===== src/rtl/axi_lite_multi_adder.sv =====
// axi_lite_multi_adder
//   AXI4-Lite slave that sums NUM_OPERANDS software-written operands, one
//   operand per clock. Add/sub and accumulate modes, carry/overflow flags,
//   OKAY/SLVERR responses and a level done interrupt.
//
//   Register map (byte address, addr[1:0] ignored):
//     0x00             CTRL    RW  [0] START (self-clearing, reads 0), [1] SUB, [2] ACC
//     0x04             STATUS      [0] BUSY RO, [1] DONE W1C, [2] CARRY RO, [3] OVF RO
//     0x08 + 4*i       OPERAND[i]  RW
//     0x08 + 4*N       RESULT  RO
//     anything else    SLVERR, read data 0
//
//   Ports:
//     s0_axi_aclk / s0_axi_areset   clock, synchronous active-high reset
//     s0_axi_aw* / s0_axi_w* / s0_axi_b*   write address, data, response channels
//     s0_axi_ar* / s0_axi_r*               read address, data channels
//     done_irq                              level interrupt = STATUS.DONE
//
//   Build option: define ADDER_SATURATE_EN to clamp the accumulator to the
//   signed max/min on overflow instead of wrapping (OVF is set either way).
module axi_lite_multi_adder #(
    parameter int DATA_WIDTH   = 32,
    parameter int ADDR_WIDTH   = 8,
    parameter int NUM_OPERANDS = 4
) (
    input  logic                    s0_axi_aclk,
    input  logic                    s0_axi_areset,
    input  logic [ADDR_WIDTH-1:0]   s0_axi_awaddr,
    input  logic                    s0_axi_awvalid,
    output logic                    s0_axi_awready,
    input  logic [DATA_WIDTH-1:0]   s0_axi_wdata,
    input  logic [DATA_WIDTH/8-1:0] s0_axi_wstrb,
    input  logic                    s0_axi_wvalid,
    output logic                    s0_axi_wready,
    output logic [1:0]              s0_axi_bresp,
    output logic                    s0_axi_bvalid,
    input  logic                    s0_axi_bready,
    input  logic [ADDR_WIDTH-1:0]   s0_axi_araddr,
    input  logic                    s0_axi_arvalid,
    output logic                    s0_axi_arready,
    output logic [DATA_WIDTH-1:0]   s0_axi_rdata,
    output logic [1:0]              s0_axi_rresp,
    output logic                    s0_axi_rvalid,
    input  logic                    s0_axi_rready,
    output logic                    done_irq
);
    localparam int WW = ADDR_WIDTH - 2;
    localparam int SW = DATA_WIDTH / 8;
    localparam int IW = $clog2(NUM_OPERANDS + 1);
    localparam int MSB = DATA_WIDTH - 1;
    localparam logic [WW-1:0] W_CTRL   = WW'(0);
    localparam logic [WW-1:0] W_STATUS = WW'(1);
    localparam logic [WW-1:0] W_RESULT = WW'(2 + NUM_OPERANDS);
    localparam logic [1:0] RESP_OKAY   = 2'b00;
    localparam logic [1:0] RESP_SLVERR = 2'b10;
`ifdef ADDER_SATURATE_EN
    localparam logic [DATA_WIDTH-1:0] SMAX = {1'b0, {(DATA_WIDTH-1){1'b1}}};
    localparam logic [DATA_WIDTH-1:0] SMIN = {1'b1, {(DATA_WIDTH-1){1'b0}}};
`endif

    typedef enum logic [0:0] {IDLE, RUN} state_t;

    state_t state_q, state_d;
    logic [DATA_WIDTH-1:0] acc_q, acc_d, result_q, result_d;
    logic [IW-1:0] idx_q, idx_d;
    logic [NUM_OPERANDS-1:0][DATA_WIDTH-1:0] op_q, op_d;
    logic ctrl_sub_q, ctrl_sub_d, ctrl_acc_q, ctrl_acc_d;
    logic done_q, done_d, carry_q, carry_d, ovf_q, ovf_d;
    logic bvalid_q, bvalid_d, rvalid_q, rvalid_d;
    logic [1:0] bresp_q, bresp_d, rresp_q, rresp_d;
    logic [DATA_WIDTH-1:0] rdata_q, rdata_d;

    logic [WW-1:0] aw_word, ar_word;
    logic wr_fire, rd_fire, busy, start, done_clr, wr_err, rd_err;
    logic [DATA_WIDTH-1:0] rd_val, opnd, raw, step_res;
    logic [DATA_WIDTH:0] wide;
    logic step_c, step_v;
    logic unused_addr_bits;

    assign unused_addr_bits = ^{s0_axi_awaddr[1:0], s0_axi_araddr[1:0]};
    assign aw_word = s0_axi_awaddr[ADDR_WIDTH-1:2];
    assign ar_word = s0_axi_araddr[ADDR_WIDTH-1:2];
    assign busy    = (state_q == RUN);

    // Address and data are taken together; a pending response blocks new writes.
    assign wr_fire = s0_axi_awvalid & s0_axi_wvalid & ~bvalid_q & ~s0_axi_areset;
    assign rd_fire = s0_axi_arvalid & ~rvalid_q & ~s0_axi_areset;

    assign s0_axi_awready = wr_fire;
    assign s0_axi_wready  = wr_fire;
    assign s0_axi_arready = rd_fire;
    assign s0_axi_bvalid  = bvalid_q;
    assign s0_axi_bresp   = bresp_q;
    assign s0_axi_rvalid  = rvalid_q;
    assign s0_axi_rresp   = rresp_q;
    assign s0_axi_rdata   = rdata_q;
    assign done_irq       = done_q;

    // Write decode and register updates
    always_comb begin
        op_d       = op_q;
        ctrl_sub_d = ctrl_sub_q;
        ctrl_acc_d = ctrl_acc_q;
        start      = 1'b0;
        done_clr   = 1'b0;
        wr_err     = 1'b0;
        if (wr_fire) begin
            if (aw_word == W_CTRL) begin
                if (busy) begin
                    wr_err = 1'b1;
                end else if (s0_axi_wstrb[0]) begin
                    start      = s0_axi_wdata[0];
                    ctrl_sub_d = s0_axi_wdata[1];
                    ctrl_acc_d = s0_axi_wdata[2];
                end
            end else if (aw_word == W_STATUS) begin
                done_clr = s0_axi_wstrb[0] & s0_axi_wdata[1];
            end else begin
                // RESULT and unmapped addresses stay errors unless an operand matches
                wr_err = 1'b1;
                for (int i = 0; i < NUM_OPERANDS; i++) begin
                    if (aw_word == WW'(2 + i)) begin
                        wr_err = busy;
                        if (!busy) begin
                            for (int b = 0; b < SW; b++) begin
                                if (s0_axi_wstrb[b]) op_d[i][8*b +: 8] = s0_axi_wdata[8*b +: 8];
                            end
                        end
                    end
                end
            end
        end

        bvalid_d = bvalid_q;
        bresp_d  = bresp_q;
        if (wr_fire) begin
            bvalid_d = 1'b1;
            bresp_d  = wr_err ? RESP_SLVERR : RESP_OKAY;
        end else if (bvalid_q && s0_axi_bready) begin
            bvalid_d = 1'b0;
        end
    end

    // Read path: sampled from current state, so a same-cycle write is not visible
    always_comb begin
        rd_val = '0;
        rd_err = 1'b1;
        if (ar_word == W_CTRL) begin
            rd_val[2:0] = {ctrl_acc_q, ctrl_sub_q, 1'b0};
            rd_err      = 1'b0;
        end else if (ar_word == W_STATUS) begin
            rd_val[3:0] = {ovf_q, carry_q, done_q, busy};
            rd_err      = 1'b0;
        end else if (ar_word == W_RESULT) begin
            rd_val = result_q;
            rd_err = 1'b0;
        end else begin
            for (int i = 0; i < NUM_OPERANDS; i++) begin
                if (ar_word == WW'(2 + i)) begin
                    rd_val = op_q[i];
                    rd_err = 1'b0;
                end
            end
        end

        rvalid_d = rvalid_q;
        rdata_d  = rdata_q;
        rresp_d  = rresp_q;
        if (rd_fire) begin
            rvalid_d = 1'b1;
            rdata_d  = rd_val;
            rresp_d  = rd_err ? RESP_SLVERR : RESP_OKAY;
        end else if (rvalid_q && s0_axi_rready) begin
            rvalid_d = 1'b0;
        end
    end

    // One accumulation step; top bit of the widened result is carry (add) or borrow (sub)
    always_comb begin
        opnd = '0;
        for (int i = 0; i < NUM_OPERANDS; i++) begin
            if (idx_q == IW'(i)) opnd = op_q[i];
        end
        if (ctrl_sub_q) wide = {1'b0, acc_q} - {1'b0, opnd};
        else            wide = {1'b0, acc_q} + {1'b0, opnd};
        raw    = wide[DATA_WIDTH-1:0];
        step_c = wide[DATA_WIDTH];
        if (ctrl_sub_q) step_v = (acc_q[MSB] != opnd[MSB]) && (raw[MSB] != acc_q[MSB]);
        else            step_v = (acc_q[MSB] == opnd[MSB]) && (raw[MSB] != acc_q[MSB]);
`ifdef ADDER_SATURATE_EN
        // Overflow direction follows the accumulator sign for both add and sub
        step_res = step_v ? (acc_q[MSB] ? SMIN : SMAX) : raw;
`else
        step_res = raw;
`endif
    end

    // Sequencer
    always_comb begin
        state_d  = state_q;
        acc_d    = acc_q;
        idx_d    = idx_q;
        result_d = result_q;
        carry_d  = carry_q;
        ovf_d    = ovf_q;
        done_d   = done_q & ~done_clr;
        case (state_q)
            IDLE: begin
                if (start) begin
                    state_d = RUN;
                    done_d  = 1'b0;
                    carry_d = 1'b0;
                    ovf_d   = 1'b0;
                    acc_d   = ctrl_acc_d ? result_q : op_q[0];
                    idx_d   = ctrl_acc_d ? '0 : IW'(1);
                end
            end
            RUN: begin
                // idx == NUM_OPERANDS is the writeback slot; hardware set beats W1C
                if (idx_q == IW'(NUM_OPERANDS)) begin
                    result_d = acc_q;
                    done_d   = 1'b1;
                    state_d  = IDLE;
                end else begin
                    acc_d   = step_res;
                    carry_d = carry_q | step_c;
                    ovf_d   = ovf_q | step_v;
                    idx_d   = idx_q + IW'(1);
                end
            end
            default: state_d = IDLE;
        endcase
    end

    always_ff @(posedge s0_axi_aclk) begin
        if (s0_axi_areset) begin
            state_q    <= IDLE;
            acc_q      <= '0;
            idx_q      <= '0;
            result_q   <= '0;
            op_q       <= '0;
            ctrl_sub_q <= 1'b0;
            ctrl_acc_q <= 1'b0;
            done_q     <= 1'b0;
            carry_q    <= 1'b0;
            ovf_q      <= 1'b0;
            bvalid_q   <= 1'b0;
            bresp_q    <= RESP_OKAY;
            rvalid_q   <= 1'b0;
            rresp_q    <= RESP_OKAY;
            rdata_q    <= '0;
        end else begin
            state_q    <= state_d;
            acc_q      <= acc_d;
            idx_q      <= idx_d;
            result_q   <= result_d;
            op_q       <= op_d;
            ctrl_sub_q <= ctrl_sub_d;
            ctrl_acc_q <= ctrl_acc_d;
            done_q     <= done_d;
            carry_q    <= carry_d;
            ovf_q      <= ovf_d;
            bvalid_q   <= bvalid_d;
            bresp_q    <= bresp_d;
            rvalid_q   <= rvalid_d;
            rresp_q    <= rresp_d;
            rdata_q    <= rdata_d;
        end
    end
endmodule

===== config.mk =====
export PLATFORM = asap7
export DESIGN_NAME = axi_lite_multi_adder
export DESIGN_NICKNAME = d
export VERILOG_FILES = /design/src/rtl/axi_lite_multi_adder.sv
export SDC_FILE = /design/constraint.sdc
export NUM_CORES = 1
export LEC_CHECK = 0
export ABC_AREA = 1
export ABC_CLOCK_PERIOD_IN_PS = 590
export BUFFER_PORTS_ARGS = -buffer_cell BUFx2_ASAP7_75t_R
export CORE_MARGIN = 1.2
export CORE_UTILIZATION = 50
export CORNER = BC
export DETAILED_ROUTE_END_ITERATION = 7
export GPL_TIMING_DRIVEN = 0
export PLACE_DENSITY_LB_ADDON = 0.15
export SETUP_SLACK_MARGIN = 15.0
export SLEW_MARGIN = 20
export SYNTH_ARGS = -nofsm -noshare
export SYNTH_HDL_FRONTEND = slang
export SYNTH_SLANG_ARGS = --single-unit

===== constraint.sdc =====
# times in ps, capacitances in fF
create_clock -name s0_axi_aclk -period 590 [get_ports s0_axi_aclk]
set_clock_uncertainty 15 [all_clocks]
set_input_delay 118 -clock s0_axi_aclk [delete_from_list [all_inputs] [get_ports s0_axi_aclk]]
set_output_delay 118 -clock s0_axi_aclk [all_outputs]
set_load 0.5 [all_outputs]

* After elaboration in Yosys (flattened, before gate mapping)
Index checks and enable logic that the tools add are counted.
** Word-level totals
- Flip-flop bits (word level) :: 239
- Input bits :: 59
- Word-level logic and storage cells :: 163
** Cells by class
- Add/subtract/negate cells :: 3
- Equal/unequal tests :: 20
- Multiplexer cells :: 66
- Bitwise operators :: 16
- Reduce and logical (&&, ||, !) cells :: 28
** Operator list (number)
- $mux 32 :: 12
- $reduce_and 6->1 :: 16
- $pmux 32 s2 :: 1
- $mux 1 :: 39
- $add 32x32->33 :: 1
- $mux 33 :: 1
- $sub 32x32->33 :: 1
- $eq 6x3->1 const B :: 5
- $mux 29 :: 1
- $mux 28 :: 1
- $eq 6x2->1 const B :: 4
- $eq 6x1->1 const B :: 2
- $logic_not 6->1 :: 2
- $mux 3 :: 3
- $pmux 1 s2 :: 4
- $and 1x1->1 :: 7
- $not 1->1 :: 7
- $eq 3x2->1 const B :: 2
- $pmux 3 s2 :: 1
- $logic_and 1x1->1 :: 4
- $mux 2 :: 2
- $mux 4 :: 1
- $ne 2x2->1 const B :: 2
- $reduce_and 2->1 :: 2
- other kinds (9) :: 12

* Logic depth before layout (Yosys ltp)
Gate-level depths: netlist of run 1.
- Depth in word-level cells :: 13
- Mapped depth :: 26
- Depth with buffers taken out :: 24

* Worst setup path after synthesis of run 1
OpenSTA, ideal clock, no wires.
- Kind :: register to register
- Start point :: reg idx_q[1]
- End point :: reg acc_q[19]
- Library setup time :: 15.3 ps
- Arrival :: 418.6 ps
- Path slack :: 141.1 ps
- Stages on the path, launching flop included :: 22
- Clock period less this slack :: 448.9 ps
- Cells stage by stage :: DFFHQNx1 > BUFx12f > NAND2x2 > NOR2x2 > NAND2x1 > NAND2x1 > NOR2x2 > NOR2x1 > XOR2x2 > FAx1 > FAx1 > NOR3x1 > AOI21x1 > OAI21x1 > NAND2x1 > AOI21x1 > NOR2x1 > INVx1 > NAND2x1 > AND3x1 > OAI21x1 > AOI21x1
** On the way
- Cells in the longest elaborated chain, start to end :: 9
** Ends and longest elaborated chain
- start, declared :: RTL line 65 : logic [IW-1:0] idx_q, idx_d;
- start signal, assigned :: RTL line 255 : idx_q <= idx_d;
- $logic_not 3->1 :: RTL line 182 : if (idx_q == IW'(i)) opnd = op_q[i];
- $mux 32 (4 in series) :: RTL line 182
- $add 32x32->33 / $sub 32x32->33 (equally long branches) :: RTL line 185, 184
- $mux 33 :: RTL line 184 : if (ctrl_sub_q) wide = {1'b0, acc_q} - {1'b0, opnd};
- $mux 32 :: RTL line 220 : if (idx_q == IW'(NUM_OPERANDS)) begin
- $pmux 32 s2 :: RTL line 207 : case (state_q)
- end signal, assigned :: RTL line 238 : acc_q <= '0;
- end signal, assigned :: RTL line 254 : acc_q <= acc_d;
- end, declared :: RTL line 64 : logic [DATA_WIDTH-1:0] acc_q, acc_d, result_q, result_d;
Parallel ways exist; a longest one is shown, timed or not. The select of a mux whose other input is x is not followed.
A chain may end at the register's enable or synchronous reset.

* Worst setup path in the final report of run 1
- Start point :: reg idx_q[1]
- End point :: reg carry_q
** On the way
- Cells in the longest elaborated chain, start to end :: 10
** Ends and longest elaborated chain
- $logic_not 3->1 :: RTL line 182
- $mux 32 (4 in series) :: RTL line 182
- $add 32x32->33 / $sub 32x32->33 (equally long branches) :: RTL line 185, 184
- $mux 33 :: RTL line 184
- $or 1x1->1 :: RTL line 226 : carry_d = carry_q | step_c;
- $mux 1 :: RTL line 220
- $pmux 1 s2 :: RTL line 207
- end signal, assigned :: RTL line 261 : carry_q <= carry_d;
- end, declared :: RTL line 68 : logic done_q, done_d, carry_q, carry_d, ovf_q, ovf_d;
Parallel ways exist; a longest one is shown, timed or not. The select of a mux whose other input is x is not followed.

==> impl_metrics.ini, run 1 <==
[place]
io_buffers = 93
place.gp.congestion = 0.653
post-place-ws_ps = 81.8
placed_wire_length_estimate_um = 6770

[clocking]
cts.hold.buffers_added = 0
tritoncts.num_buffers = 14
cts.repair_timing.setup_buffer_count = 0
postCtsResizedCells = 0
clk_latency_ps = 67
cts_htree_levels = 1
clockBufferDepth = 3
clk_pin_slew_ps = 20
clk_root_buffer_cell = BUFx8
tritoncts = built
cts_sinks = 237

[setup_path]
worst-r2r-cell-count = 24
critical_path.max_fanout = 10
rr_startpoint = idx_q[1]
worst_r2r_endpoint = carry_q
crit_path_end_kind = flop
setup.worst_path.start_class = flop
critical_path_class = flop to flop
cp_data_arrival_time_ps = 562
critical_path_required_ps = 630
worst-r2r-setup-slack_ps = 67

[die]
core_region_area_um2 = 534
floorplan_die_area_um2 = 661
initial_core_util_pct = 50.9
fp.dieW_um = 25.7
die_height_um = 25.7
num_io_pins = 101
core.rowCount = 85

[timing]
setup_tns_ps = 0
slew_headroom_pct = 75.7
finalSetupViolations = 0
tightest_slew_ps = 77.6
slew_violations = 0
final_critical_path_setup_slack_ps = 67.1
timing.final.crit_period_ps = 523
timing_hold_violations_final = 0
rsz0062_at_grt = no
fmax_mhz = 1910
period_share_pct = 88.6

[global_routing]
first_global_vias = 19000
grt_start_max_net_pins = 25
globalRoute.totalOverflow = 0
globalRouteTotalUtil_pct = 14.2
global_route_wire_length_before_repair_um = 11500

[run_status]
status = finished clean

[worst_hold_path]
hold_path_end = carry_q
hold_start = carry_q
holdCritPathClass = flop to flop
hold_path_stages = 1

[routing]
per_cell_via_count_in_the_routed_design = 8.29
dr_total_vias = 22300
detail_route.first_pass.iterations = 6
wirelength_um = 8110
wire_per_inst_um = 3.02
initialDrtViolationCount = 454
drtAntennaViolNets = 0
remaining_design_rule_violation_count = 0

[finish]
drive_above_1_share_pct = 23.3
area.growth.synth_to_final_pct = 6.25
nNetsFinal = 2572
num_antenna_cells = 0
num-fill-cells = 2930

[synth]
synthDominantAreaCellType = DFFHQNx1
biggest_area_contributors_in_the_synthesized_netlist = DFFHQNx1, NAND2x1, NOR2x1
register_bit_total_from_synthesis = 237
synthArstFlopShare_pct = 0
yosys.area.top_type_share_pct = 25.4
netlist_area_um2 = 272
most_numerous_cell_in_the_yosys_netlist = NAND2x1
synth_top_flop_cell = DFFHQNx1
synth-warning-count = 1
ys_top_cells_by_count = NAND2x1, INVx1, NOR2x1
synth.distinct_cells = 41
synth.avg_cell_area_um2 = 0.113
count_of_mapped_cells_out_of_synthesis = 2401
synth_seq_area_share_pct = 25.4

[power_and_ir_drop]
static-leakage-power_nw = 204
powerDensity_nw_per_um2 = 4340
ir_worst_vdd_mv = 2.29

[job]
cap_viol_max_count = 0
==> per-stage QoR <==
step                      total power (W)  cell area [um^2]  util (%)  cells  hold slack (ps)
after floorplan                  0.000772               272         -   2402             20.1
after global placement           0.000811               284      53.1   2665             21.3
after detailed placement         0.000813               284      53.1   2665             21.8
after CTS                         0.00125               289      54.1   2688             22.0
after global routing              0.00128               289      54.1   2688             22.8
final                             0.00125               289      54.1   2688             21.9
==> registers in the layout, summed over array words and instances (netlist names) <==
name and flops:
s0_axi_bresp 1, ctrl_sub_q 1, s0_axi_rresp 1, s0_axi_rvalid 1
s0_axi_bvalid 1, op_q 128, carry_q 1, acc_q 32
s0_axi_rdata 32, result_q 32, idx_q 3, busy 1
ovf_q 1, ctrl_acc_q 1, done_irq 1
==> area by class of cell <==
cell class                 instances  area, um^2  area share [%]
tap                              170        4.96            1.72
sequential                       237        69.1            23.9
clock inverter                     4       0.350           0.121
multi-input combinational       1647         175            60.7
clock buffer                      19        4.87            1.69
tie                                2      0.0875          0.0303
timing repair buffer              93        6.78            2.35
buffer                           124        10.1            3.49
inverter                         392        17.3            5.99
==> layout by cell type (no fill, tap or decap), types with 3 or more instances in the layout <==
cell type	synthesis	layout
AO221x1	33	33
OA211x2	134	134
NOR2x1	260	260
AOI21x1	127	127
AO21x1	156	156
OR5x1	3	3
AOI221x1	15	15
DFFHQNx1	237	237
AO22x1	3	3
AND2x2	21	21
OR2x2	3	3
INVx1	382	382
OA21x2	119	119
AO32x1	33	33
XNOR2x2	3	3
BUFx8	0	3
NOR3x1	57	57
NAND2x1	394	394
BUFx3	9	9
AOI22x1	20	20
NOR2x2	11	11
OAI21x1	114	114
AND3x1	28	28
BUFx6f	6	6
BUFx2	105	200
AND5x1	3	3
BUFx16f	0	12
NAND2x2	17	17
INVx2	10	10
XOR2x2	26	26
OAI22x1	4	4
NAND3x1	47	47
AND4x1	5	5
==> power breakdown <==
part           switching [W]  internal [W]  total [W]
sequential        0.00000307      0.000615   0.000618
combinational       0.000106     0.0000677   0.000174
clock               0.000229      0.000233   0.000462
==> critical path: stages, from the launching register on <==
cell      delay, ps
DFFHQNx1         51
BUFx12f          22
NAND2x2          30
NOR2x2           30
BUFx6f           28
INVx2            16
OAI21x1          10
NOR2x1           20
NAND2x1          16
OAI21x1          24
NAND2x1          13
AOI21x1          25
XOR2x2           32
NOR2x1           11
NOR2x1           21
NAND2x1          16
NOR2x1           12
NAND2x1          12
INVx1            11
OAI21x1          16
AOI21x1          14
NAND2x1          10
NAND3x1          11
NAND2x1          14
AOI21x1          11
==> cell families after synthesis <==
| logic type | after synthesis | share of synthesized area, % |
|---|---|---|
| simple gates | 853 | 31.0 |
| flops | 237 | 25.4 |
| fa+ha+maj | 3 | 0.198 |
| other cells | 1 | 0.0161 |
| buf+inv | 516 | 10.1 |
| compound gates | 760 | 31.4 |
| xor+xnor | 31 | 1.84 |
==> worst max path at each step <==
stage                     startpoint         to  slack, ps
final                       idx_q[1]    carry_q         67
after global routing        idx_q[1]      ovf_q         65
after CTS                   idx_q[1]    carry_q         81
after detailed placement    idx_q[1]    carry_q         82
after global placement      idx_q[1]    carry_q         85
after floorplan             idx_q[1]  acc_q[19]        141
==> per-layer routing <==
layer | global-route usage [%] | wire length, um | part of all wire [%]
M6 | 0 | 0 | 0
M7 | 0 | 0 | 0
M5 | 1.78 | 158 | 1.9
M4 | 2.89 | 1060 | 13
M3 | 29.3 | 3910 | 48
M2 | 34.6 | 2990 | 37
Note: power is estimated with default switching activity, not from simulation.
==> run 2: changes to the inputs <==
--- a/config.mk
+++ b/config.mk
@@ -5,7 +5,6 @@
 export SDC_FILE = /design/constraint.sdc
 export NUM_CORES = 1
 export LEC_CHECK = 0
-export ABC_AREA = 1
 export ABC_CLOCK_PERIOD_IN_PS = 590
 export BUFFER_PORTS_ARGS = -buffer_cell BUFx2_ASAP7_75t_R
 export CORE_MARGIN = 1.2
==> impl_metrics.ini, run 2 <==
[global_routing]
global_route_wire_length_before_repair_um = 11200
first_global_vias = 17600
grt_start_max_net_pins = 24
globalRoute.totalOverflow = 0
globalRouteTotalUtil_pct = 15.1

[power_and_ir_drop]
post-layout-total-power_w = 0.00128
powerDensity_nw_per_um2 = 4810
static-leakage-power_nw = 198
ir_worst_vdd_mv = 2.71

[setup_path]
critical-path-slowest-cell = DFFHQNx1
crit_path_start = ctrl_sub_q
path_cells = BUFx2 -> BUFx2 -> BUFx2 -> AND2x2 -> XNOR2x2 -> FAx1 -> INVx1 -> NAND2x1 -> INVx1 -> OR4x1 -> OA211x2 -> MAJx2 -> NAND3x1 -> AO31x2 -> AND5x1 -> OR4x1 -> AND2x2 -> AOI21x1 -> XNOR2x2 -> AOI21x1
critical_path.max_fanout = 10
rr_startpoint = ctrl_sub_q
critical_path_class = flop to flop
critical_path_required_ps = 628
cp_data_arrival_time_ps = 573
crit_top_cell = BUFx2
cp_num_buf_inv = 5
critical_path.max_stage_delay_ps = 50
cpLargestDelayFamily = simple AND/OR/NAND/NOR gates
setup.worst_path.start_class = flop
crit_path_end_kind = flop

[finish]
nNetsFinal = 2143
largest_register = op_q
area.growth.synth_to_final_pct = 6.94
final_common_cell = OA211x2
finish.cell_count_without_fillers = 2251
max_reg_flops = 128
layout_common_cells = OA211x2, NAND2x1, BUFx2
num_antenna_cells = 0
drive_above_1_share_pct = 45.4
num-fill-cells = 2497

[clocking]
clk_root_buffer_cell = BUFx8
clockBufferDepth = 3
tritoncts = built
tritoncts.num_buffers = 15
cts.repair_timing.setup_buffer_count = 0
cts_sinks = 237
clk_pin_slew_ps = 19
cts.hold.buffers_added = 0
cts_htree_levels = 1
postCtsResizedCells = 0
clk_latency_ps = 69

[routing]
wirelength_um = 8000
dr_total_vias = 20900
remaining_design_rule_violation_count = 0
detail_route.first_pass.iterations = 6
drtAntennaViolNets = 0
initialDrtViolationCount = 617
wire_per_inst_um = 3.55
per_cell_via_count_in_the_routed_design = 9.30

[synth]
register_bit_total_from_synthesis = 237
yosys.area.top_type_share_pct = 27.8
synth-warning-count = 1
netlist_area_um2 = 248
ys_top_cells_by_count = OA211x2, NAND2x1, DFFHQNx1
synth.distinct_cells = 47
synthDominantAreaCellType = DFFHQNx1
count_of_mapped_cells_out_of_synthesis = 1972
synthArstFlopShare_pct = 0
synth.avg_cell_area_um2 = 0.126
biggest_area_contributors_in_the_synthesized_netlist = DFFHQNx1, OA211x2, NAND2x1
synth_top_flop_cell = DFFHQNx1
most_numerous_cell_in_the_yosys_netlist = OA211x2
synth_seq_area_share_pct = 27.8

[timing]
timing_hold_violations_final = 0
tightest_slew_ps = 95.0
finalSetupViolations = 0
rsz0062_at_grt = no
setup_tns_ps = 0
timing.final.crit_period_ps = 534
period_share_pct = 90.5
fmax_mhz = 1870
slew_violations = 0
slew_headroom_pct = 70.3

[run_status]
status = finished clean

[die]
fp.dieW_um = 24.7
num_io_pins = 101
floorplan_die_area_um2 = 609
die_height_um = 24.7
initial_core_util_pct = 51.1
core.rowCount = 81
core_region_area_um2 = 485

[place]
place.gp.congestion = 0.673
placed_wire_length_estimate_um = 6280
placedCellCount = 2227
io_buffers = 92

[worst_hold_path]
holdCritPathClass = flop to flop
hold_start = s0_axi_rdata[3]

[job]
cap_viol_max_count = 0
[run 2: changes by cell type after synthesis, sizes merged, moves of 64 or more]
| cell | change |
|---|---|
| AOI21 | -106 |
| AND2 | +71 |
| NAND2 | -166 |
| OAI21 | -78 |
| NOR2 | -237 |
| AO21 | -77 |
| OA211 | +112 |
| OR3 | +64 |
| INV | -226 |
[run 2: area by class of cell]
class                   count  area [um^2]  share of cell area [%]
clock buffers              19         5.12                    1.93
inverters                 166         7.29                    2.75
well taps                 162         4.72                    1.78
repair buffers             92         6.71                    2.53
flip-flops and latches    237         69.1                    26.0
multi-input cells        1407          159                    60.1
clock inverters             5        0.642                   0.242
tie cells                   2       0.0875                  0.0330
plain buffers             161         12.3                    4.62
[run 2: path summary, 6_finish.rpt]
| check | to | cells after the start | slack (ps) |
|---|---|---|---|
| worst min register to register | s0_axi_rdata[3] | 1 | 29 |
| worst min-delay path | s0_axi_rdata[3] | 1 | 29 |
| worst max-delay path | acc_q[28] | 20 | 56 |
| worst max register to register | acc_q[28] | 20 | 56 |
[run 2: cell families (layout without fill, tap and decap cells)]
logic type,Yosys count,count (layout),share of synthesized area (%)
compound gates,678,678,35.1
other cells,1,2,0.0176
xor+xnor,67,67,4.35
flops,237,237,27.8
simple gates,645,645,23.9
fa+ha+maj,17,17,0.958
buf+inv,327,443,7.88
[run 2: metrics by stage]
step | utilization (%) | instance area, um^2 | hold WS (ps) | worst slack [ps]
final | 54.7 | 265 | 28.7 | 55.8
after global routing | 54.7 | 265 | 29.3 | 43.7
after CTS | 54.7 | 265 | 28.3 | 62.1
after detailed placement | 53.5 | 260 | 27.5 | 57.2
after global placement | 53.5 | 260 | 28.7 | 58.6
after floorplan | - | 248 | 24.0 | 103
[run 2: power by group]
group / switching (W) / internal, W / total (W)
clock: 0.000239 / 0.000247 / 0.000486
sequential: 0.00000528 / 0.000614 / 0.000620
combinational: 0.0000880 / 0.0000834 / 0.000171
[run 2: metal layers]
layer / wire length [um] / track usage [%] / vias up
M7: 0 / 0 / -
M6: 5 / 0 / 0
M5: 177 / 2.11 / 4
M4: 1210 / 5.08 / 197
M3: 3760 / 30.7 / 1931
M2: 2840 / 35.3 / 11400
M1: - / - / 7374
[run 2: worst reg2reg max path, stage delays in order, from the launching register on]
cell and delay, ps:
DFFHQNx1 50, BUFx2 31, BUFx2 32, BUFx2 37, AND2x2 21, XNOR2x2 27, FAx1 28, INVx1 19
NAND2x1 11, INVx1 9, OR4x1 26, OA211x2 27, MAJx2 24, NAND3x1 18, AO31x2 22, AND5x1 31
OR4x1 21, AND2x2 22, AOI21x1 16, XNOR2x2 24, AOI21x1 9
